The PDK used here is ASAP7 with modified .lib files: the timing, capacitance and power values were changed, while the .lef, .gds and wire RC files are unchanged. All results below are for the modified .lib, and differ from what the original PDK gives.

--- config.mk ---
export PLATFORM = asap7
export DESIGN_NAME = mem_access_unit
export DESIGN_NICKNAME = d
export VERILOG_FILES = /design/src/rtl/mem_access_unit.sv
export SDC_FILE = /design/constraint.sdc
export NUM_CORES = 1
export LEC_CHECK = 0
export BC_NLDM_LIB_FILES = /design/modified/asap7sc7p5t_AO_RVT_FF_nldm_211120.lib /design/modified/asap7sc7p5t_INVBUF_RVT_FF_nldm_220122.lib /design/modified/asap7sc7p5t_OA_RVT_FF_nldm_211120.lib /design/modified/asap7sc7p5t_SIMPLE_RVT_FF_nldm_211120.lib /design/modified/asap7sc7p5t_SEQ_RVT_FF_nldm_220123.lib
export CORE_MARGIN = 1
export CORE_UTILIZATION = 45
export CORNER = BC
export DETAILED_ROUTE_END_ITERATION = 10
export DONT_BUFFER_PORTS = 1
export PLACE_DENSITY = 0.72
export SLEW_MARGIN = 10
export SYNTH_ARGS = -nofsm -noshare
export SYNTH_HDL_FRONTEND = slang
export SYNTH_SLANG_ARGS = --single-unit
--- constraint.sdc ---
# times in ps, capacitances in fF
create_clock -name clk_i -period 370 [get_ports clk_i]
set_clock_uncertainty 15 [all_clocks]
set_input_delay 74 -clock clk_i [delete_from_list [all_inputs] [get_ports clk_i]]
set_output_delay 74 -clock clk_i [all_outputs]
set_load 0.5 [all_outputs]
--- src/rtl/mem_access_unit.sv ---
// Memory-stage load/store unit: aligns stores, extends loads, runs the
// req/gnt/rvalid handshake and presents a registered writeback bundle.
module mem_access_unit #(
  parameter int DATA_WIDTH = 32,
  parameter int ADDR_WIDTH = 32
) (
  input  logic                  clk_i,
  input  logic                  rst_i,
  input  logic                  req_valid_i,
  input  logic [DATA_WIDTH-1:0] alu_result_i,
  input  logic [DATA_WIDTH-1:0] store_data_i,
  input  logic                  mem_read_i,
  input  logic                  mem_write_i,
  input  logic [2:0]            funct3_i,
  input  logic [4:0]            rd_addr_i,
  input  logic                  reg_write_i,
  output logic                  stall_o,
  output logic                  dmem_req_o,
  output logic                  dmem_we_o,
  output logic [ADDR_WIDTH-1:0] dmem_addr_o,
  output logic [3:0]            dmem_be_o,
  output logic [DATA_WIDTH-1:0] dmem_wdata_o,
  input  logic                  dmem_gnt_i,
  input  logic                  dmem_rvalid_i,
  input  logic [DATA_WIDTH-1:0] dmem_rdata_i,
  output logic                  wb_valid_o,
  output logic [DATA_WIDTH-1:0] wb_data_o,
  output logic [4:0]            wb_rd_addr_o,
  output logic                  wb_reg_write_o,
  output logic                  fault_o
);

  typedef enum logic [1:0] {IDLE, REQ, WAIT} state_t;
  state_t state;

  logic [2:0]            f3_q;
  logic [1:0]            lane_q;
  logic [4:0]            rd_q;
  logic                  rw_q;

  logic [ADDR_WIDTH-1:0] eff_addr;
  logic [1:0]            a;
  logic                  is_mem, bad_f3, misaligned, fault_det;
  logic [3:0]            be_n;
  logic [31:0]           sdata32, rdata32, wdata_n, load_val;
  logic [7:0]            lb;
  logic [15:0]           lh;

  assign eff_addr = ADDR_WIDTH'(alu_result_i);
  assign sdata32  = 32'(store_data_i);
  assign rdata32  = 32'(dmem_rdata_i);
  assign stall_o  = (state != IDLE);

  always_comb begin
    a          = eff_addr[1:0];
    is_mem     = mem_read_i | mem_write_i;
    bad_f3     = 1'b0;
    case (funct3_i)
      3'b011, 3'b110, 3'b111: bad_f3 = 1'b1;
      default:                bad_f3 = 1'b0;
    endcase
    misaligned = ((funct3_i[1:0] == 2'b01) && a[0]) ||
                 ((funct3_i[1:0] == 2'b10) && (a != 2'b00));
    fault_det  = is_mem && (bad_f3 || (mem_read_i && mem_write_i) || misaligned);
    case (funct3_i[1:0])
      2'b00: begin
        be_n    = 4'b0001 << a;
        wdata_n = {4{sdata32[7:0]}};
      end
      2'b01: begin
        be_n    = a[1] ? 4'b1100 : 4'b0011;
        wdata_n = {2{sdata32[15:0]}};
      end
      default: begin
        be_n    = 4'b1111;
        wdata_n = sdata32;
      end
    endcase
  end

  always_comb begin
    lb       = 8'(rdata32 >> {lane_q, 3'b000});
    lh       = 16'(rdata32 >> {lane_q[1], 4'b0000});
    load_val = rdata32;
    case (f3_q)
      3'b000:  load_val = {{24{lb[7]}}, lb};
      3'b001:  load_val = {{16{lh[15]}}, lh};
      3'b100:  load_val = {24'h0, lb};
      3'b101:  load_val = {16'h0, lh};
      default: load_val = rdata32;
    endcase
  end

  always_ff @(posedge clk_i or posedge rst_i) begin
    if (rst_i) begin
      state          <= IDLE;
      dmem_req_o     <= 1'b0;
      dmem_we_o      <= 1'b0;
      dmem_addr_o    <= '0;
      dmem_be_o      <= '0;
      dmem_wdata_o   <= '0;
      wb_valid_o     <= 1'b0;
      wb_data_o      <= '0;
      wb_rd_addr_o   <= '0;
      wb_reg_write_o <= 1'b0;
      fault_o        <= 1'b0;
      f3_q           <= '0;
      lane_q         <= '0;
      rd_q           <= '0;
      rw_q           <= 1'b0;
    end else begin
      wb_valid_o <= 1'b0;
      fault_o    <= 1'b0;
      case (state)
        IDLE: if (req_valid_i) begin
          if (!is_mem) begin
            wb_valid_o     <= 1'b1;
            wb_data_o      <= alu_result_i;
            wb_rd_addr_o   <= rd_addr_i;
            wb_reg_write_o <= reg_write_i;
          end else if (fault_det) begin
            fault_o <= 1'b1;
          end else begin
            state        <= REQ;
            dmem_req_o   <= 1'b1;
            dmem_we_o    <= mem_write_i;
            dmem_addr_o  <= {eff_addr[ADDR_WIDTH-1:2], 2'b00};
            dmem_be_o    <= be_n;
            dmem_wdata_o <= DATA_WIDTH'(wdata_n);
            f3_q         <= funct3_i;
            lane_q       <= a;
            rd_q         <= rd_addr_i;
            rw_q         <= reg_write_i;
          end
        end
        REQ: if (dmem_gnt_i) begin
          dmem_req_o <= 1'b0;
          if (dmem_we_o) begin
            state          <= IDLE;
            wb_valid_o     <= 1'b1;
            wb_rd_addr_o   <= rd_q;
            wb_reg_write_o <= 1'b0;
          end else begin
            state <= WAIT;
          end
        end
        WAIT: if (dmem_rvalid_i) begin
          state          <= IDLE;
          wb_valid_o     <= 1'b1;
          wb_data_o      <= DATA_WIDTH'(load_val);
          wb_rd_addr_o   <= rd_q;
          wb_reg_write_o <= rw_q;
        end
        default: state <= IDLE;
      endcase
    end
  end

endmodule
--- asap7_excerpts/config.mk ---
# Excerpt of asap7/config.mk
# The design's config.mk overrides what is set with ?=.
export DONT_USE_CELLS          = *x1p*_ASAP7* *xp*_ASAP7*
export DONT_USE_CELLS          += SDF* ICG*
export IO_PLACER_H             ?= M4
export IO_PLACER_V             ?= M5
export PLACE_DENSITY ?= 0.60
export MIN_ROUTING_LAYER       ?= M2
export MIN_CLK_ROUTING_LAYER   ?= M4
export MAX_ROUTING_LAYER       ?= M7
--- asap7_excerpts/tech.lef ---
# Excerpt of asap7/lef/asap7_tech_1x_201209.lef
LAYER M1
  TYPE ROUTING ;
  DIRECTION VERTICAL ;
  PITCH 0.036 ;
  WIDTH 0.018 ;
END M1
LAYER M2
  TYPE ROUTING ;
  DIRECTION HORIZONTAL ;
  WIDTH 0.018 ;
  PITCH 0.045 0.036 ;
END M2
LAYER M3
  TYPE ROUTING ;
  DIRECTION VERTICAL ;
  PITCH 0.036 ;
  WIDTH 0.018 ;
END M3
LAYER M4
  TYPE ROUTING ;
  DIRECTION HORIZONTAL ;
  PITCH 0.048 ;
  WIDTH 0.024 ;
END M4
LAYER M5
  TYPE ROUTING ;
  DIRECTION VERTICAL ;
  PITCH 0.048 ;
  WIDTH 0.024 ;
END M5
LAYER M6
  TYPE ROUTING ;
  DIRECTION HORIZONTAL ;
  PITCH 0.064 ;
  WIDTH 0.032 ;
END M6
LAYER M7
  TYPE ROUTING ;
  DIRECTION VERTICAL ;
  PITCH 0.064 ;
  WIDTH 0.032 ;
  TYPE ROUTING ;
  DIRECTION VERTICAL ;
END M7
# Excerpt of asap7/lef/asap7sc7p5t_28_R_1x_220121a.lef
SITE asap7sc7p5t
  CLASS CORE ;
  SIZE 0.054 BY 0.270 ;
END asap7sc7p5t
--- asap7_excerpts/setRC.tcl ---
# Excerpt of asap7/setRC.tcl
# kohm/um and fF/um, for estimates until the routed wires are extracted.
set_layer_rc -layer M2 -resistance 4.62311E-02 -capacitance 1.84542E-01
set_layer_rc -layer M3 -resistance 3.63251E-02 -capacitance 1.53955E-01
set_layer_rc -layer M4 -resistance 2.03083E-02 -capacitance 1.89434E-01
set_layer_rc -layer M5 -resistance 1.93005E-02 -capacitance 1.71593E-01
set_layer_rc -layer M6 -resistance 1.18619E-02 -capacitance 1.76146E-01
set_layer_rc -layer M7 -resistance 1.25311E-02 -capacitance 1.47030E-01
set_wire_rc -signal -resistance 3.23151E-02 -capacitance 1.73323E-01
set_wire_rc -clock -resistance 5.13971E-02 -capacitance 1.44549E-01
--- asap7_excerpts/modified/cells.lib ---
/* Modified .lib (not the original ASAP7 values) */
/* An excerpt, not the whole library; the values are the modified ones that the flow read. Cells:
   for some kinds of gate, the type with the most instances after synthesis of run 1. Some cells of
   the worst setup path after layout of run 1 are included. Delay tables are given for some arcs of
   that path, cut to the rows and columns near its slews and loads. Further tables are examples,
   with their first few index points only. Units and nominal conditions, the same in each file, are
   given once. Other cells, attributes and tables are omitted. */
/* /design/modified/asap7sc7p5t_AO_RVT_FF_nldm_211120.lib (modified) */
library (asap7sc7p5t_AO_RVT_FF_nldm_211120) {
  delay_model : table_lookup;
  capacitive_load_unit (1,ff);
  leakage_power_unit : "1pW";
  time_unit : "1ps";
  voltage_unit : "1V";
  nom_voltage : 0.77;
  lu_table_template (delay_template_7x7_x1) {
    variable_1 : input_net_transition;
    variable_2 : total_output_net_capacitance;
  }
  power_lut_template (power_template_7x7_x1) {
    variable_1 : input_transition_time;
    variable_2 : total_output_net_capacitance;
  }
  cell (AO21x1_ASAP7_75t_R) {
    area : 0.08748;
    leakage_power () {
      value : 99.2383;
    }
    pin (Y) {
      direction : output;
      function : "(A1 * A2) + (B)";
      timing () {
        related_pin : "A1";
        timing_sense : positive_unate;
        timing_type : combinational;
        cell_rise (delay_template_7x7_x1) {
          index_1 ("5, 10, 20");
          index_2 ("0.72, 1.44, 2.88");
          values ( \
            "7.50636, 8.89112, 11.3714", \
            "8.04084, 9.42786, 11.9049", \
            "8.92576, 10.3382, 12.8415" \
          );
        }
      }
      internal_power () {
        related_pin : "B";
        when : "(!A1 * !A2)";
        rise_power (power_template_7x7_x1) {
          index_1 ("5, 10, 20");
          index_2 ("0.72, 1.44");
          values ( \
            "0.138265, 0.14477", \
            "0.131626, 0.136978", \
            "0.127739, 0.132591" \
          );
        }
      }
    }
    pin (A1) {
      direction : input;
      capacitance : 0.632408;
    }
    pin (A2) {
      direction : input;
      capacitance : 0.646856;
    }
    pin (B) {
      direction : input;
      capacitance : 0.647152;
    }
  }
}
/* /design/modified/asap7sc7p5t_INVBUF_RVT_FF_nldm_220122.lib (modified) */
library (asap7sc7p5t_INVBUF_RVT_FF_nldm_211120) {
  lu_table_template (delay_template_7x7_x1) {
    variable_1 : input_net_transition;
    variable_2 : total_output_net_capacitance;
  }
  cell (BUFx2_ASAP7_75t_R) {
    area : 0.0729;
    leakage_power () {
      value : 113.942;
    }
    pin (Y) {
      direction : output;
      function : "A";
    }
    pin (A) {
      direction : input;
      capacitance : 0.582812;
    }
  }
  cell (BUFx3_ASAP7_75t_R) {
    area : 0.08748;
    pin (Y) {
      direction : output;
      function : "A";
      timing () {
        related_pin : "A";
        timing_sense : positive_unate;
        timing_type : combinational;
        cell_rise (delay_template_7x7_x1) {
          index_1 ("40, 80, 160");
          index_2 ("11.52, 23.04, 46.08");
          values ( \
            "17.9443, 24.1918, 36.6456", \
            "20.8899, 27.1749, 39.6316", \
            "24.6566, 30.8992, 43.4084" \
          );
        }
        cell_fall (delay_template_7x7_x1) {
          index_1 ("40, 80, 160");
          index_2 ("11.52, 23.04, 46.08");
          values ( \
            "18.8708, 24.4375, 35.3536", \
            "23.0685, 28.678, 39.6193", \
            "28.9412, 34.5848, 45.4509" \
          );
        }
      }
    }
    pin (A) {
      direction : input;
      capacitance : 0.700448;
    }
  }
  cell (BUFx6f_ASAP7_75t_R) {
    area : 0.1458;
    pin (Y) {
      direction : output;
      function : "A";
      timing () {
        related_pin : "A";
        timing_sense : positive_unate;
        timing_type : combinational;
        cell_fall (delay_template_7x7_x1) {
          index_1 ("20, 40");
          index_2 ("23.04, 46.08, 92.16");
          values ( \
            "15.6431, 21.2968, 32.4177", \
            "18.5318, 24.2053, 35.3244" \
          );
        }
      }
    }
    pin (A) {
      direction : input;
      capacitance : 1.34649;
    }
  }
  cell (INVx1_ASAP7_75t_R) {
    area : 0.04374;
    leakage_power () {
      value : 45.3365;
    }
    pin (Y) {
      direction : output;
      function : "!A";
      timing () {
        related_pin : "A";
        timing_sense : negative_unate;
        timing_type : combinational;
        cell_rise (delay_template_7x7_x1) {
          index_1 ("5, 10, 20");
          index_2 ("0.72, 1.44");
          values ( \
            "5.35398, 7.38976", \
            "6.87759, 9.12331", \
            "9.03379, 12.0168" \
          );
        }
      }
    }
    pin (A) {
      direction : input;
      capacitance : 0.943528;
    }
  }
}
/* /design/modified/asap7sc7p5t_OA_RVT_FF_nldm_211120.lib (modified) */
library (asap7sc7p5t_OA_RVT_FF_nldm_211120) {
  lu_table_template (delay_template_7x7_x1) {
    variable_1 : input_net_transition;
    variable_2 : total_output_net_capacitance;
  }
  power_lut_template (power_template_7x7_x1) {
    variable_1 : input_transition_time;
    variable_2 : total_output_net_capacitance;
  }
  cell (OA21x2_ASAP7_75t_R) {
    area : 0.10206;
    leakage_power () {
      value : 174.038;
    }
    pin (Y) {
      direction : output;
      function : "(A1 * B) + (A2 * B)";
      timing () {
        related_pin : "A2";
        timing_sense : positive_unate;
        timing_type : combinational;
        cell_fall (delay_template_7x7_x1) {
          index_1 ("5, 10, 20");
          index_2 ("1.44, 2.88");
          values ( \
            "16.0463, 18.407", \
            "17.3735, 19.6858", \
            "20.2234, 22.5469" \
          );
        }
      }
      internal_power () {
        related_pin : "B";
        when : "(!A1 * A2)";
        rise_power (power_template_7x7_x1) {
          index_1 ("5, 10");
          index_2 ("1.44, 2.88, 5.76");
          values ( \
            "0.267531, 0.279912, 0.293708", \
            "0.260261, 0.27182, 0.28635" \
          );
        }
      }
    }
    pin (A1) {
      direction : input;
      capacitance : 0.723478;
    }
    pin (A2) {
      direction : input;
      capacitance : 0.758733;
    }
    pin (B) {
      direction : input;
      capacitance : 0.744496;
    }
  }
}
/* /design/modified/asap7sc7p5t_SIMPLE_RVT_FF_nldm_211120.lib (modified) */
library (asap7sc7p5t_SIMPLE_RVT_FF_nldm_250407) {
  lu_table_template (delay_template_7x7) {
    variable_1 : input_net_transition;
    variable_2 : total_output_net_capacitance;
  }
  cell (AND3x1_ASAP7_75t_R) {
    area : 0.08748;
    cell_leakage_power : 53.5203;
    leakage_power () {
      value : 53.5203;
    }
    pin (Y) {
      direction : output;
      function : "(A * B * C)";
      timing () {
        related_pin : "A";
        timing_sense : positive_unate;
        timing_type : combinational;
        cell_rise (delay_template_7x7) {
          index_1 ("5, 10");
          index_2 ("0.72, 1.44");
          values ( \
            "10.1017, 11.7435", \
            "10.907, 12.5396" \
          );
        }
      }
    }
    pin (A) {
      direction : input;
      capacitance : 0.731721;
    }
    pin (B) {
      direction : input;
      capacitance : 0.685941;
    }
    pin (C) {
      direction : input;
      capacitance : 0.722867;
    }
  }
  cell (MAJx2_ASAP7_75t_R) {
    area : 0.13122;
    cell_leakage_power : 142.974;
    leakage_power () {
      value : 142.974;
    }
    pin (Y) {
      direction : output;
      function : "(A * B) + (A * C) + (B * C)";
      timing () {
        related_pin : "A";
        timing_sense : positive_unate;
        timing_type : combinational;
        cell_rise (delay_template_7x7) {
          index_1 ("5, 10, 20");
          index_2 ("1.44, 2.88");
          values ( \
            "11.0522, 12.7622", \
            "12.0128, 13.7201", \
            "13.9129, 15.6151" \
          );
        }
      }
    }
    pin (A) {
      direction : input;
      capacitance : 0.646887;
    }
    pin (B) {
      direction : input;
      capacitance : 1.22569;
    }
    pin (C) {
      direction : input;
      capacitance : 1.05552;
    }
  }
  cell (NAND2x1_ASAP7_75t_R) {
    area : 0.08748;
    cell_leakage_power : 97.1203;
    leakage_power () {
      value : 97.1203;
    }
    pin (Y) {
      direction : output;
      function : "(!A) + (!B)";
    }
    pin (A) {
      direction : input;
      capacitance : 1.06819;
    }
    pin (B) {
      direction : input;
      capacitance : 1.06974;
    }
  }
  cell (NAND2x2_ASAP7_75t_R) {
    area : 0.1458;
    pin (Y) {
      direction : output;
      function : "(!A) + (!B)";
      timing () {
        related_pin : "A";
        timing_sense : negative_unate;
        timing_type : combinational;
        cell_fall (delay_template_7x7) {
          index_1 ("20, 40");
          index_2 ("5.76, 11.52");
          values ( \
            "12.0161, 17.6973", \
            "14.3531, 20.8386" \
          );
        }
      }
    }
    pin (A) {
      direction : input;
      capacitance : 2.0781;
    }
    pin (B) {
      direction : input;
      capacitance : 2.19954;
    }
  }
  cell (NOR2x1_ASAP7_75t_R) {
    area : 0.08748;
    cell_leakage_power : 63.3046;
    leakage_power () {
      value : 63.3046;
    }
    pin (Y) {
      direction : output;
      function : "(!A * !B)";
      timing () {
        related_pin : "A";
        timing_sense : negative_unate;
        timing_type : combinational;
        cell_rise (delay_template_7x7) {
          index_1 ("5, 10");
          index_2 ("0.72, 1.44, 2.88");
          values ( \
            "4.05001, 5.1776, 7.38302", \
            "4.77748, 5.94106, 8.15752" \
          );
        }
      }
    }
    pin (A) {
      direction : input;
      capacitance : 1.15481;
    }
    pin (B) {
      direction : input;
      capacitance : 1.17044;
    }
  }
  cell (OR3x1_ASAP7_75t_R) {
    area : 0.08748;
    cell_leakage_power : 56.7892;
    leakage_power () {
      value : 56.7892;
    }
    pin (Y) {
      direction : output;
      function : "(A) + (B) + (C)";
    }
    pin (A) {
      direction : input;
      capacitance : 0.712528;
    }
    pin (B) {
      direction : input;
      capacitance : 0.668374;
    }
    pin (C) {
      direction : input;
      capacitance : 0.704432;
    }
  }
  cell (OR4x1_ASAP7_75t_R) {
    area : 0.10206;
    pin (Y) {
      direction : output;
      function : "(A) + (B) + (C) + (D)";
      timing () {
        related_pin : "D";
        timing_sense : positive_unate;
        timing_type : combinational;
        cell_fall (delay_template_7x7) {
          index_1 ("5, 10");
          index_2 ("0.72, 1.44, 2.88, 5.76");
          values ( \
            "17.3246, 19.2815, 22.4822, 27.8703", \
            "17.8652, 19.8206, 23.018, 28.4056" \
          );
        }
      }
    }
    pin (A) {
      direction : input;
      capacitance : 0.716054;
    }
    pin (B) {
      direction : input;
      capacitance : 0.668873;
    }
    pin (C) {
      direction : input;
      capacitance : 0.667444;
    }
    pin (D) {
      direction : input;
      capacitance : 0.687183;
    }
  }
  cell (TIEHIx1_ASAP7_75t_R) {
    area : 0.04374;
    cell_leakage_power : 1.16754;
    leakage_power () {
      value : 1.16754;
    }
    pin (H) {
      direction : output;
      function : "1";
    }
  }
  cell (XOR2x1_ASAP7_75t_R) {
    area : 0.17496;
    cell_leakage_power : 134.991;
    leakage_power () {
      value : 134.991;
    }
    pin (Y) {
      direction : output;
      function : "(A * !B) + (!A * B)";
      timing () {
        related_pin : "A";
        timing_sense : non_unate;
        timing_type : combinational;
        cell_rise (delay_template_7x7) {
          index_1 ("5, 10");
          index_2 ("0.72, 1.44");
          values ( \
            "5.67923, 7.05761", \
            "6.47028, 7.85494" \
          );
        }
      }
    }
    pin (A) {
      direction : input;
      capacitance : 2.31261;
    }
    pin (B) {
      direction : input;
      capacitance : 2.30781;
    }
  }
}
/* /design/modified/asap7sc7p5t_SEQ_RVT_FF_nldm_220123.lib (modified) */
library (asap7sc7p5t_SEQ_RVT_FF_nldm_220123) {
  lu_table_template (delay_template_7x7) {
    variable_1 : input_net_transition;
    variable_2 : total_output_net_capacitance;
  }
  power_lut_template (passive_power_template_7x1) {
    variable_1 : input_transition_time;
  }
  cell (DFFASRHQNx1_ASAP7_75t_R) {
    area : 0.37908;
    leakage_power () {
      value : 152.537;
    }
    pin (QN) {
      direction : output;
      function : "IQN";
      timing () {
        related_pin : "CLK";
        timing_sense : non_unate;
        timing_type : rising_edge;
        cell_rise (delay_template_7x7) {
          index_1 ("5, 10");
          index_2 ("0.72, 1.44, 2.88");
          values ( \
            "21.4275, 23.476, 26.8571", \
            "22.3062, 24.3606, 27.7434" \
          );
        }
      }
    }
    pin (CLK) {
      direction : input;
      capacitance : 0.543404;
      internal_power () {
        when : "(!D * !RESETN * !SETN * !QN)";
        rise_power (passive_power_template_7x1) {
          index_1 ("5, 10, 20");
          values ( \
            "0.317775, 0.313177, 0.308723" \
          );
        }
      }
    }
    pin (D) {
      direction : input;
      capacitance : 0.673303;
    }
    pin (RESETN) {
      direction : input;
      capacitance : 0.867142;
    }
    pin (SETN) {
      direction : input;
      capacitance : 1.25762;
    }
    ff (IQN,IQNN) {
      clear : "!SETN";
      clocked_on : "CLK";
      next_state : "!D";
      preset : "!RESETN";
    }
  }
}
Results with the modified .lib:
### After elaboration in Yosys (flattened, before gate mapping)

Cells that the tools add are included.

* eq/ne operators: 17
* shift operators: 3
* mux-type cells: 43
* bitwise logic cells: 2
* reduce and logical (&&, ||, !) cells: 21

Operator list (number)
* case mux 32 bit (2 select lines): 2
* case mux 32 bit (4 select lines): 1
* 2-to-1 mux 32 bit: 3
* >> shifter 32 x 5 -> 16 bit: 1
* >> shifter 32 x 5 -> 8 bit: 1
* 2-to-1 mux 5 bit: 5
* 2-to-1 mux 1 bit: 19
* case mux 5 bit (3 select lines): 1
* inequality test 2 bit (second input constant): 7
* equality test 3 bit (second input constant): 4
* 2-to-1 mux 2 bit: 6
* AND reduction 5 bit: 2
* case mux 4 bit (2 select lines): 1
* AND reduction 4 bit: 2
* nonzero test 2 bit: 4
* case mux 1 bit (3 select lines): 2
* case mux 2 bit (3 select lines): 1
* AND reduction 6 bit: 1
* equality test 2 x 1 -> 1 bit (second input constant): 2
* equality test 2 bit (second input constant): 2
* logical AND 1 bit: 4
* zero test 2 bit: 2
* 2-to-1 mux 4 bit: 1
* << shifter 1 x 2 -> 4 bit (first input constant): 1
* other kinds (9): 11

* flip-flop bits (word level): 121
* bits of input ports: 112
* output and inout bits: 111
* logic and storage cells: 101

### Depth between registers and ports, before layout

Gate-level depths: netlist of run 1.

* depth in word-level cells: 10
* mapped depth: 8
* gate-level depth less buffers: 5

### Worst setup path after synthesis of run 1

No wires, ideal clock.

* path kind: in2reg
* start: input alu_result_i[1]
* end: register dmem_addr_o[2]
* setup time: 8.5 ps
* data arrival time: 163.4 ps
* data required time: 346.5 ps
* setup slack: 183.1 ps
* cell stages on the path: 7
* buffers on the path: 3
* path through: BUFx2 OR4x1 NAND2x2 BUFx3 BUFx2 AO21x1 OA21x2

* cells in the longest elaborated chain, start to end: 7

RTL lines
* from (decl): line 10 `input logic [DATA_WIDTH-1:0] alu_result_i,`
* nonzero test 2 bit: line 63 `((funct3_i[1:0] == 2'b10) && (a != 2'b00));`
* logical AND 1 bit: line 63
* logical OR 1 bit: line 62 `misaligned = ((funct3_i[1:0] == 2'b01) && a[0]) ||`
* logical OR 1 bit: line 64 `fault_det = is_mem && (bad_f3 || (mem_read_i && mem_write_i) || misaligned);`
* logical AND 1 bit: line 64
* NOT 1 bit (no source line)
* AND reduction 4 bit (no source line)
* to (signal assigned): line 127 `dmem_addr_o <= {eff_addr[ADDR_WIDTH-1:2], 2'b00};`
* to (decl): line 20 `output logic [ADDR_WIDTH-1:0] dmem_addr_o,`

No other way between the ends.
A chain may end at the register's enable or synchronous reset.

### Final worst setup path of run 1

* start: input funct3_i[0]
* end: register dmem_addr_o[16]

* cells in the longest elaborated chain, start to end: 8
* elaborated cells on any way between the ends: 15
* classes of those cells: eq/ne (5); mux (1); bitwise (1); reduce/logical (8)

RTL lines
* from (decl): line 14 `input logic [2:0] funct3_i,`
* equality test 3 x 2 -> 1 bit or equality test 3 bit (tied branches): line 58 `case (funct3_i)`
* OR reduction 3 bit: line 58
* 2-to-1 mux 1 bit: line 58
* logical OR 1 bit: line 64
* logical OR 1 bit (*): line 64
* logical AND 1 bit (*): line 64
* NOT 1 bit (no source line) (*)
* AND reduction 4 bit (no source line) (*)

Every way passes the cells marked *; elsewhere a longest branch is shown, timed or not.

### The excerpt's cells in the synthesized netlist of run 1

Instances and area
* INVx1: number 145, area 6.342 um^2
* DFFASRHQNx1: number 121, area 45.869 um^2
* OA21x2: number 88, area 8.981 um^2
* AO21x1: number 80, area 6.998 um^2
* NAND2x1: number 48, area 4.199 um^2
* BUFx2: number 42, area 3.062 um^2
* AND3x1: number 27, area 2.362 um^2
* OR3x1: number 12, area 1.050 um^2
* BUFx3: number 9, area 0.787 um^2
* NOR2x1: number 6, area 0.525 um^2
* BUFx6f: number 4, area 0.583 um^2
* NAND2x2: number 4, area 0.583 um^2
* OR4x1: number 3, area 0.306 um^2
* XOR2x1: number 1, area 0.175 um^2
* MAJx2: number 1, area 0.131 um^2
* TIEHIx1: number 1, area 0.044 um^2
* other types (18): number 155, area 19.931 um^2
* total: number 747, area 101.929 um^2

### Cell delays on the worst setup path of the routed design of run 1

Loads are pin plus wire capacitance. Wire resistance can move a delay away from a plain table lookup.

* path kind: in2reg
* arrival at the input port: 74.0 ps

Arcs
* OR4x1: arc D->Y, edges fall->fall, input wire delay 1.6 ps, input transition 5.0 ps, load capacitance 2.06 fF, cell delay 20.6 ps
* NAND2x2: arc A->Y, edges fall->rise, input wire delay 0.2 ps, input transition 11.8 ps, load capacitance 16.31 fF, cell delay 26.5 ps
* BUFx3: arc A->Y, edges rise->rise, input wire delay 1.4 ps, input transition 53.6 ps, load capacitance 26.07 fF, cell delay 24.2 ps
* NAND2x2: arc A->Y, edges rise->fall, input wire delay 2.1 ps, input transition 37.8 ps, load capacitance 6.17 fF, cell delay 14.4 ps
* BUFx6f: arc A->Y, edges fall->fall, input wire delay 0.3 ps, input transition 24.4 ps, load capacitance 29.09 fF, cell delay 11.9 ps
* BUFx3: arc A->Y, edges fall->fall, input wire delay 16.2 ps, input transition 52.0 ps, load capacitance 11.93 fF, cell delay 18.4 ps
* OA21x2: arc A2->Y, edges fall->fall, input wire delay 3.9 ps, input transition 20.0 ps, load capacitance 0.77 fF, cell delay 19.1 ps

* data arrival time: 234.8 ps
* data required time: 385.9 ps
* setup slack: 151.2 ps

Results with the modified .lib:
==> results.md, run 1 <==
- The flow ran to the end, and the final reports show no timing, DRC or antenna violations.
- The share of total power dissipated in combinational logic is 0.346.
- STA puts the critical path data arrival time at between 200 and 250 ps.
- The internal portion of the total power is between 1 and 1.5 mW.
- The detailed router finished its first iteration with 243 violations.
- The unique cell type count in the Yosys netlist is 34.
- The worst relative slew slack is 0.414.
- The area fraction in compound gates after synthesis is 0.318.
- The placed cell area is 107 sq um.
- In the final routing, the length of wire on M2 measures 851 microns.
- The number of endpoints with negative hold slack in the final report was 0.
- The core area is 223 sq um.
- Of the total power, registers draw 0.425.
- The clock share of power is 0.228.
- The total wirelength of the detailed-routed design is about 2.5 mm.
- For this run, design rule violations remaining after detail routing come to 0.
- The clock passes through at most 2 buffers.
- Power spread over the standard cell area amounts to 18,700 nW/um^2.
- The area of the die is 291 sq um.
- For this design, the sink count on the clock tree is 121.
- After clock tree synthesis, the clock-pin slew on the worst setup and hold paths is 8 ps.
- The final number of setup-violating endpoints is 0.
- At the worst endpoint, the required time is a little under 400 ps.
- The adder-cell share of the synthesized area is 0.00129.
- The combinational family with the most area after synthesis is compound AO/OA/AOI/OAI gates.
- The number of cell rows is 55.
- After synthesis the netlist holds a flip-flop and latch count of 121.
- The peak supply drop is about 4200 uV.
- The total chip power is 2.08 mW.
- The share of post-route cells with drive strength above 1 is 0.224.
- Input and output buffers added on the ports amount to 0.
- A synthesized cell averages 0.136 sq um.
- Across every metal layer, demand over resource in global routing totals 0.104.
- The finished cells cover 111 sq um.
- Summed over all layers, the global routing overflow is 0.
- The number of global-route vias before repair is 6,489.
- The tree is rooted in a BUFx4_ASAP7_75t_R.
- In this run the static leakage power is 56.8 nW.
- The startpoint identified for the worst hold timing path is dmem_wdata_o[29]$_DFFE_PP0P_.
- Of the total power, the share spent switching nets is 0.346.
- Detailed placement finished with a half-perimeter wire length of 1.87 mm.
- The area fraction in and, or, nand and nor cells after synthesis is 0.114.
- The XOR/XNOR share of the synthesized area is 0.00329.
- The number of nets still failing antenna checks after routing is 0.
- The startpoint identified for the worst register-to-register timing path is state[1]$_DFFE_PP0P_.
- The total of max-cap violations is 0.
- The number of buffers inserted by post-CTS setup repair is 0.
- The source-to-sink clock delay at the later pin of the worst-skew pair is ~36 ps.
- The detail-routed via count per cell is around 7.6.
- The async set or reset register ratio after synthesis is 1.00.
- The largest net degree at the start of global routing is 52.
- The number of max-slew violations in the final report is 0.
- For the finished layout, the period the worst path requires is 219 ps.
- The library cell used most frequently in the layout, excluding fill and tap cells, is INVx1_ASAP7_75t_R.
- The critical path starts at funct3_i[0].
- TritonCTS built the clock tree.
- The pre-CTS setup slack is 129 ps.
- The deepest level of the CTS H-tree is 4.
- The cell type contributing the most total cell area after synthesis is DFFASRHQNx1_ASAP7_75t_R.
- Leaving out fill and tap cells, the most frequent cells in the layout are INVx1_ASAP7_75t_R, DFFASRHQNx1_ASAP7_75t_R, TIEHIx1_ASAP7_75t_R.
- The total of hold buffers inserted after clock tree synthesis is 0.
- The pre-antenna-repair detailed-routing pass consisted of 4 iterations.
- The final antenna diode count is 0.
- After detailed routing, the M4 layer carries 388 microns of wire.
- The mean routed wirelength per cell is 2.60 microns.
- From left edge to right edge, the die measures approximately 17 microns.
- The post-layout net count is 952.
- Along the worst path, the maximum fanout reaches 31.
- STA classifies the critical path endpoint as a flop.
- Measured along the y axis, the die boundary spans 17.1 microns.
- Based on the critical path, the design can be clocked at up to 4.57 GHz.
- At the end of the flow the core is filled with cells to 0.498.
- Setup repair after global routing left no endpoint under its margin.
- The kind of start point of the critical path is a primary input.
- For this run, the register share of the synthesized area comes to 0.450.
- The worst hold path belongs to the class reg -> reg.
- The fraction of synthesized cell area taken by the top area cell type is 0.450.
- The analysis attributes to net switching a power of 719 uW.
- The global-route wire length before repair is 3.70 mm.
- The critical path is of the in -> reg type.
- The total length of routed M3 wires is 1.03 mm.
- The slack of the critical path is 151 ps.
- Buffers inserted during clock tree synthesis total 17.
- Ranked by total cell area, the synthesized netlist is headed by DFFASRHQNx1_ASAP7_75t_R, OA21x2_ASAP7_75t_R, AO21x1_ASAP7_75t_R.
- The layout-stage area growth over the synthesis result is 8.94%.
- The number of cells upsized or downsized after cts is 0.
- The effective utilization at floorplan is 0.457.
- The number of warnings issued by yosys is 1.
- The detailed router placed ~7,300 vias in this run.
- The count of boundary I/O pins is 223.
- The synthesized cell area is 102 sq um.
- The top flip-flop cell by instance count after synthesis is DFFASRHQNx1_ASAP7_75t_R.
- Counting every instance in the synthesized netlist gives 747.
- The slew of the pin with the lowest slew margin is 188 ps.
- The final-layout setup total negative slack is 0 ps.
- The share of the clock period used by the worst path after layout is 0.591.
- At the end of routability-driven placement, the weighted congestion stood at 0.564.
## power groups by stage
| stage | clock network, mW | logic (mW) | registers, mW |
|---|---|---|---|
| after CTS | 0.481 | 0.726 | 0.885 |
| after global routing | 0.498 | 0.758 | 0.895 |
| after floorplan | 0 | 0.697 | 0.854 |
| after detailed placement | 0 | 0.724 | 0.889 |
| final | 0.475 | 0.720 | 0.884 |
| after global placement | 0 | 0.718 | 0.888 |
## layer usage
metal  global-route usage  part of all wire  vias up
M7                      0                 0        -
M5                 0.0551             0.091        0
M2                  0.230              0.34     3968
M6                      0                 0        0
M4                 0.0573              0.16      162
M3                  0.177              0.41      640
M1                      -                 -     2556
## Yosys cell counts, drive strengths merged (16+ instances only)
library cell  number
DFFASRHQN        121
NAND2             52
AO21              80
AOI221            17
INV              148
OAI21             17
OA211             23
AND2              16
AOI21             19
BUF               59
OA21              88
AND3              27
## worst max-delay path, cell delays in order
cell and delay (ps):
OR4x1_ASAP7_75t_R 21, NAND2x2_ASAP7_75t_R 26, BUFx3_ASAP7_75t_R 24, NAND2x2_ASAP7_75t_R 14, BUFx6f_ASAP7_75t_R 12, BUFx3_ASAP7_75t_R 18
OA21x2_ASAP7_75t_R 19
## flip-flops by register name, summed over array words and instances (netlist names)
register        count
lane_q              2
dmem_be_o           4
f3_q                3
rd_q                5
fault_o             1
dmem_req_o          1
dmem_wdata_o       32
rw_q                1
wb_reg_write_o      1
dmem_addr_o        30
wb_rd_addr_o        5
wb_data_o          32
wb_valid_o          1
state               2
dmem_we_o           1
## path summary, 6_finish.rpt
| check | end | slack (ps) | cells past startpoint |
|---|---|---|---|
| hold / removal | dmem_wdata_o[29]$_DFFE_PP0P_ | 8 | 1 |
| min in group asynchronous | dmem_addr_o[3]$_DFFE_PP0P_ | 37 | 1 |
| setup / recovery | dmem_addr_o[16]$_DFFE_PP0P_ | 151 | 7 |
| hold reg to reg | dmem_wdata_o[29]$_DFFE_PP0P_ | 8 | 1 |
| setup reg to reg | wb_data_o[28]$_DFFE_PP0P_ | 165 | 6 |
| max in group asynchronous | wb_data_o[13]$_DFFE_PP0P_ | 226 | 2 |
## cell type report
class                   instances  area, sq um
multi-input cells             417         44.5
well taps                     110         3.21
inverters                     148         6.59
clock inverters                10        0.598
repair buffers                 12         1.22
fillers                      1213          112
flip-flops and latches        121         45.9
clock buffers                  21         3.66
tie cells                     123         5.38
## cell families (layout without fill, tap and decap cells)
logic type,Yosys count,in the layout
flops,121,121
fa+ha+maj,1,1
other cells,2,123
xor+xnor,2,2
simple gates,129,129
compound gates,285,285
buf+inv,207,191
## stage by stage
step,std cells,hold slack [ps]
finish,962,8.11
global route,962,8.51
CTS,962,8.11
detailed placement,931,7.70
global placement,931,7.77
floorplan,868,7.04
No activity file was read; power rests on OpenSTA's default activity.
==> run 2: changes to the inputs <==
--- a/config.mk
+++ b/config.mk
@@ -5,13 +5,14 @@
 export SDC_FILE = /design/constraint.sdc
 export NUM_CORES = 1
 export LEC_CHECK = 0
+export ABC_AREA = 1
 export BC_NLDM_LIB_FILES = /design/modified/asap7sc7p5t_AO_RVT_FF_nldm_211120.lib /design/modified/asap7sc7p5t_INVBUF_RVT_FF_nldm_220122.lib /design/modified/asap7sc7p5t_OA_RVT_FF_nldm_211120.lib /design/modified/asap7sc7p5t_SIMPLE_RVT_FF_nldm_211120.lib /design/modified/asap7sc7p5t_SEQ_RVT_FF_nldm_220123.lib
 export CORE_MARGIN = 1
 export CORE_UTILIZATION = 45
 export CORNER = BC
 export DETAILED_ROUTE_END_ITERATION = 10
 export DONT_BUFFER_PORTS = 1
-export PLACE_DENSITY = 0.72
+export PLACE_DENSITY = 0.74
 export SLEW_MARGIN = 10
 export SYNTH_ARGS = -nofsm -noshare
 export SYNTH_HDL_FRONTEND = slang
==> constraint.sdc (replaced) <==
# times in ps, capacitances in fF
create_clock -name clk_i -period 200 [get_ports clk_i]
set_clock_uncertainty 15 [all_clocks]
set_input_delay 40 -clock clk_i [delete_from_list [all_inputs] [get_ports clk_i]]
set_output_delay 40 -clock clk_i [all_outputs]
set_load 0.5 [all_outputs]
Results with the modified .lib:
==> run 2 against run 1 <==
Effect of this change: wire length rose by 3.7%; non-clock buffer count rose by 139; hold slack got worse by 6.7 ps; clock power rose by 93%; sequential power rose by 65%; combinational power rose by 110%; final area rose by 14%; setup slack got worse by 120 ps.
==> results.md, run 2 <==
- Outcome: complete, no violations (unchanged).
- The share of power burned in registers came to 0.378 (was 0.425).
- The number of max-slew violations in the final report is 0 (unchanged).
- The detail-routed via count per cell is 6.55 (was 7.62).
- The kind of end point of the critical path is a flop (unchanged).
- The average instance area after synthesis is 0.126 sq um (was 0.136 sq um).
- The kind of start point of the critical path is a flop (was primary input).
- The number of warnings issued by yosys is 1 (unchanged).
- The required time at the endpoint of the critical path is 212 ps (was 386 ps).
- The largest delay contributor family on the critical path is flip-flops (was simple AND/OR/NAND/NOR gates).
- The buffer depth of the longest clock path is 2 (unchanged).
- The clock root buffer is BUFx4_ASAP7_75t_R (unchanged).
- The clock tree from TritonCTS was done (unchanged).
- The worst path needs 168 ps of the cycle, external delays included.
- The starting DRC count in detailed routing was 213 (was 243).
- The M4 routed wirelength came to 426 microns (was 388 microns).
- The die height came to 17.4 microns (was 17.1 microns).
- The cell type of the slowest stage on the worst timing path is DFFASRHQNx1_ASAP7_75t_R (was NAND2x2_ASAP7_75t_R).
- The post-DP HPWL is 1.85 mm (was 1.87 mm).
- Leading post-synthesis cells by cell area: DFFASRHQNx1_ASAP7_75t_R, AO21x1_ASAP7_75t_R, NOR2x1_ASAP7_75t_R (was DFFASRHQNx1_ASAP7_75t_R, OA21x2_ASAP7_75t_R, AO21x1_ASAP7_75t_R).
- Unrepaired setup endpoints after global routing: no (unchanged).
- The share of the clock period used by the worst path after layout is 0.838.
- The cell type contributing the most total cell area after synthesis is DFFASRHQNx1_ASAP7_75t_R (unchanged).
- The area of the die came to 302 sq um (was 291 sq um).
- The internal power of the cells came to 2.43 mW (was 1.36 mW).
- The most common cell after layout, fill and taps aside is AO21x1_ASAP7_75t_R (was INVx1_ASAP7_75t_R).
- The count of mapped cells out of synthesis is 841 (was 747).
- The worst relative slew slack is 0.605 (was 0.414).
- The synthesized cell area was 106 sq um (was 102 sq um).
- The final-layout setup total negative slack came to 0 ps (unchanged).
- The final number of setup-violating endpoints was 0 (unchanged).
- The highest attainable clock frequency is 5.96 GHz.
- The floorplan die width was 17.4 microns (was 17.1 microns).
- The global-route wire length before repair was 3.94 mm (was 3.70 mm).
- The sum of routed wire segments on M2 is 852 microns (was 851 microns).
- The total wirelength of the detailed-routed design is 2.59 mm (was 2.50 mm).
- Among the stages of the critical path, the cell type that occurs most often is AOI21x1_ASAP7_75t_R.
- The layout-stage area growth over the synthesis result is 19.0% (was 8.94%).
- The reported leakage power came to 67.4 nW (was 56.8 nW).
- The net switching power came to 1.44 mW (was 719 uW).
- The total buffers and inverters traversed by the critical path is 1 (was 3).
- Largest registers ranked by flip-flop count: dmem_wdata_o (32), wb_data_o (32), dmem_addr_o (30) (unchanged).
- The top flip-flop cell by instance count after synthesis is DFFASRHQNx1_ASAP7_75t_R (unchanged).
- The cell with the most instances after synthesis is AO21x1_ASAP7_75t_R (was INVx1_ASAP7_75t_R).
- The total of max-cap violations was 0 (unchanged).
- The all-layer global routing usage is 0.104 (about the same).
- The number of global-route vias before repair is 7,395 (was 6,489).
- The fraction of synthesized cell area taken by the top area cell type was 0.432 (was 0.450).
- The mean routed wirelength per cell is 2.15 microns (was 2.60 microns).
- The register bit total from synthesis is 121 (unchanged).
- The highest fanout seen on the critical path is 17 (was 31).
- The placer's final routability congestion estimate came to 0.582 (was 0.564).
- The arrival time of the worst setup path was 179 ps (was 235 ps).
- The final cell utilization of the core is 0.545 (was 0.498).
- The port buffer count was 0 (unchanged).
- The first-pass iteration count of the detailed router came to 4 (unchanged).
- The slew of the pin with the lowest slew margin is 126 ps (was 188 ps).
- Top library cells by usage in the layout, fill and taps aside: AO21x1_ASAP7_75t_R, NOR2x1_ASAP7_75t_R, BUFx2_ASAP7_75t_R (was INVx1_ASAP7_75t_R, DFFASRHQNx1_ASAP7_75t_R, TIEHIx1_ASAP7_75t_R).
- The worst stage delay on the critical path is 42 ps (was 26 ps).
- The switching share of power is 0.373 (was 0.346).
- The total length of routed M3 wires is 1.21 mm (was 1.03 mm).
- The unique cell type count in the Yosys netlist was 26 (was 34).
- The total via count after detailed routing is 7,904 (was 7,326).
- Cells traversed along the worst timing path: BUFx3 > AOI21x1 > NAND2x1 > AOI21x1 > NOR2x2 > AOI21x1 > OR2x2 (was OR4x1 > NAND2x2 > BUFx3 > NAND2x2 > BUFx6f > BUFx3 > OA21x2).
- The source-to-sink clock delay at the later pin of the worst-skew pair was 37 ps (was 36 ps).
- The async set or reset register ratio after synthesis was 1.00 (unchanged).
- The final antenna diode count is 0 (unchanged).
- The share of post-route cells with drive strength above 1 is 0.235 (was 0.224).
- The start-to-end type of the worst setup path was reg -> reg (was in -> reg).
- The deepest level of the CTS H-tree is 4 (unchanged).
- The post-layout net count was 1,195 (was 952).
- The core area was 232 sq um (was 223 sq um).
- The effective utilization at floorplan is 0.458 (was 0.457).
- The sequential element share of the synthesized area is 0.432 (was 0.450).
- The number of cell rows was 56 (was 55).
- The clock share of power is 0.237 (was 0.228).
- The combinational group share of total power is 0.385 (was 0.346).
- The largest net degree at the start of global routing is 67 (was 52).
- The number of sinks on the clock net is 121 (unchanged).
- The number of cells upsized or downsized after cts is 0 (unchanged).
- The clock edge transition at the registers on the reported setup and hold paths is 7 ps (was 8 ps).
- The post-detailed-route DRC marker count is 0 (unchanged).
- The path category of the worst min-delay check is in -> reg (was reg -> reg).
- The count of boundary I/O pins is 223 (unchanged).
- The number of nets still failing antenna checks after routing is 0 (unchanged).
- The peak supply drop is 8570 uV (was 4180 uV).
- The cell area power density came to 30,600 nW/um^2 (was 18,700 nW/um^2).
- The number of clock buffers inserted by TritonCTS is 17 (unchanged).
- The residual overflow from global routing is 0 (unchanged).
- The number of endpoints with negative hold slack in the final report is 0 (unchanged).
- List of most frequent post-synthesis cells: AO21x1_ASAP7_75t_R, NOR2x1_ASAP7_75t_R, INVx1_ASAP7_75t_R, DFFASRHQNx1_ASAP7_75t_R, AOI21x1_ASAP7_75t_R (was INVx1_ASAP7_75t_R, DFFASRHQNx1_ASAP7_75t_R, OA21x2_ASAP7_75t_R, AO21x1_ASAP7_75t_R, NAND2x1_ASAP7_75t_R).
==> run 2: path summary, 6_finish.rpt <==
check | from | to | slack (ps) | cells past startpoint
max | lane_q[1]$_DFFE_PP0P_ | wb_data_o[16]$_DFFE_PP0P_ | 32 | 7
min | store_data_i[15] | dmem_wdata_o[15]$_DFFE_PP0P_ | 1 | 3
max reg2reg | lane_q[1]$_DFFE_PP0P_ | wb_data_o[16]$_DFFE_PP0P_ | 32 | 7
min reg2reg | wb_data_o[9]$_DFFE_PP0P_ | wb_data_o[9]$_DFFE_PP0P_ | 14 | 2
max in group asynchronous | rst_i | lane_q[0]$_DFFE_PP0P_ | 112 | 4
min in group asynchronous | rst_i | dmem_addr_o[12]$_DFFE_PP0P_ | 8 | 4
==> run 2: cell type report <==
class                   instances  area, sq um
multi-input cells             531         49.7
fillers                      1189          105
well taps                     112         3.27
clock buffers                  19         3.60
flip-flops and latches        121         45.9
clock inverters                12        0.787
inverters                     138         6.24
repair buffers                151         11.6
tie cells                     123         5.38
==> run 2: worst reg2reg max path: cells and delay by family (launching register included) <==
kind | cells | stage delay [ps]
AO/OA/AOI/OAI | 3 | 42
AND/OR/NAND/NOR | 3 | 41
buffers and inverters | 1 | 18
flip-flops | 1 | 42
==> run 2: cells by family after synthesis <==
group                  after synthesis  share of synthesized area
and+or+nand+nor                    279                      0.233
AOI/OAI and AO/OA                  252                      0.235
buffers and inverters              187                     0.0998
DFF                                121                      0.432
other                                2                   0.000823
==> run 2: repair_timing <==
| action | CTS | global route |
|---|---|---|
| hold endpoints to repair | 118 | 7 |
| setup buffers | 0 | 0 |
| hold buffers | 126 | 7 |
==> run 2: metal layers <==
layer,GRT usage,vias to the layer above,share of wire
M7,0,-,0
M6,0,0,0
M5,0.0290,0,0.041
M4,0.0584,124,0.16
M3,0.200,659,0.47
M2,0.224,4148,0.33
M1,-,2973,-
==> run 2: power groups by stage <==
stage	Sequential, mW	Clock, mW	Combinational (mW)
2_1_floorplan	1.42	0	1.28
3_3_place_gp	1.46	0	1.32
3_5_place_dp	1.46	0	1.33
4_1_cts	1.46	0.924	1.49
5_1_grt	1.48	0.952	1.57
6_report	1.46	0.919	1.49
==> run 2: metrics by stage <==
| stage | area (sq um) | setup WS, ps | cells | hold WS (ps) | power (mW) |
|---|---|---|---|---|---|
| after floorplan | 112 | 13.5 | 962 | 13.1 | 2.70 |
| after global placement | 112 | 38.0 | 1043 | 14.1 | 2.79 |
| after detailed placement | 112 | 35.9 | 1043 | 14.4 | 2.80 |
| after CTS | 126 | 32.2 | 1200 | 0.0215 | 3.87 |
| after global routing | 126 | 26.1 | 1207 | 0.114 | 3.99 |
| final | 126 | 32.4 | 1207 | 1.43 | 3.87 |
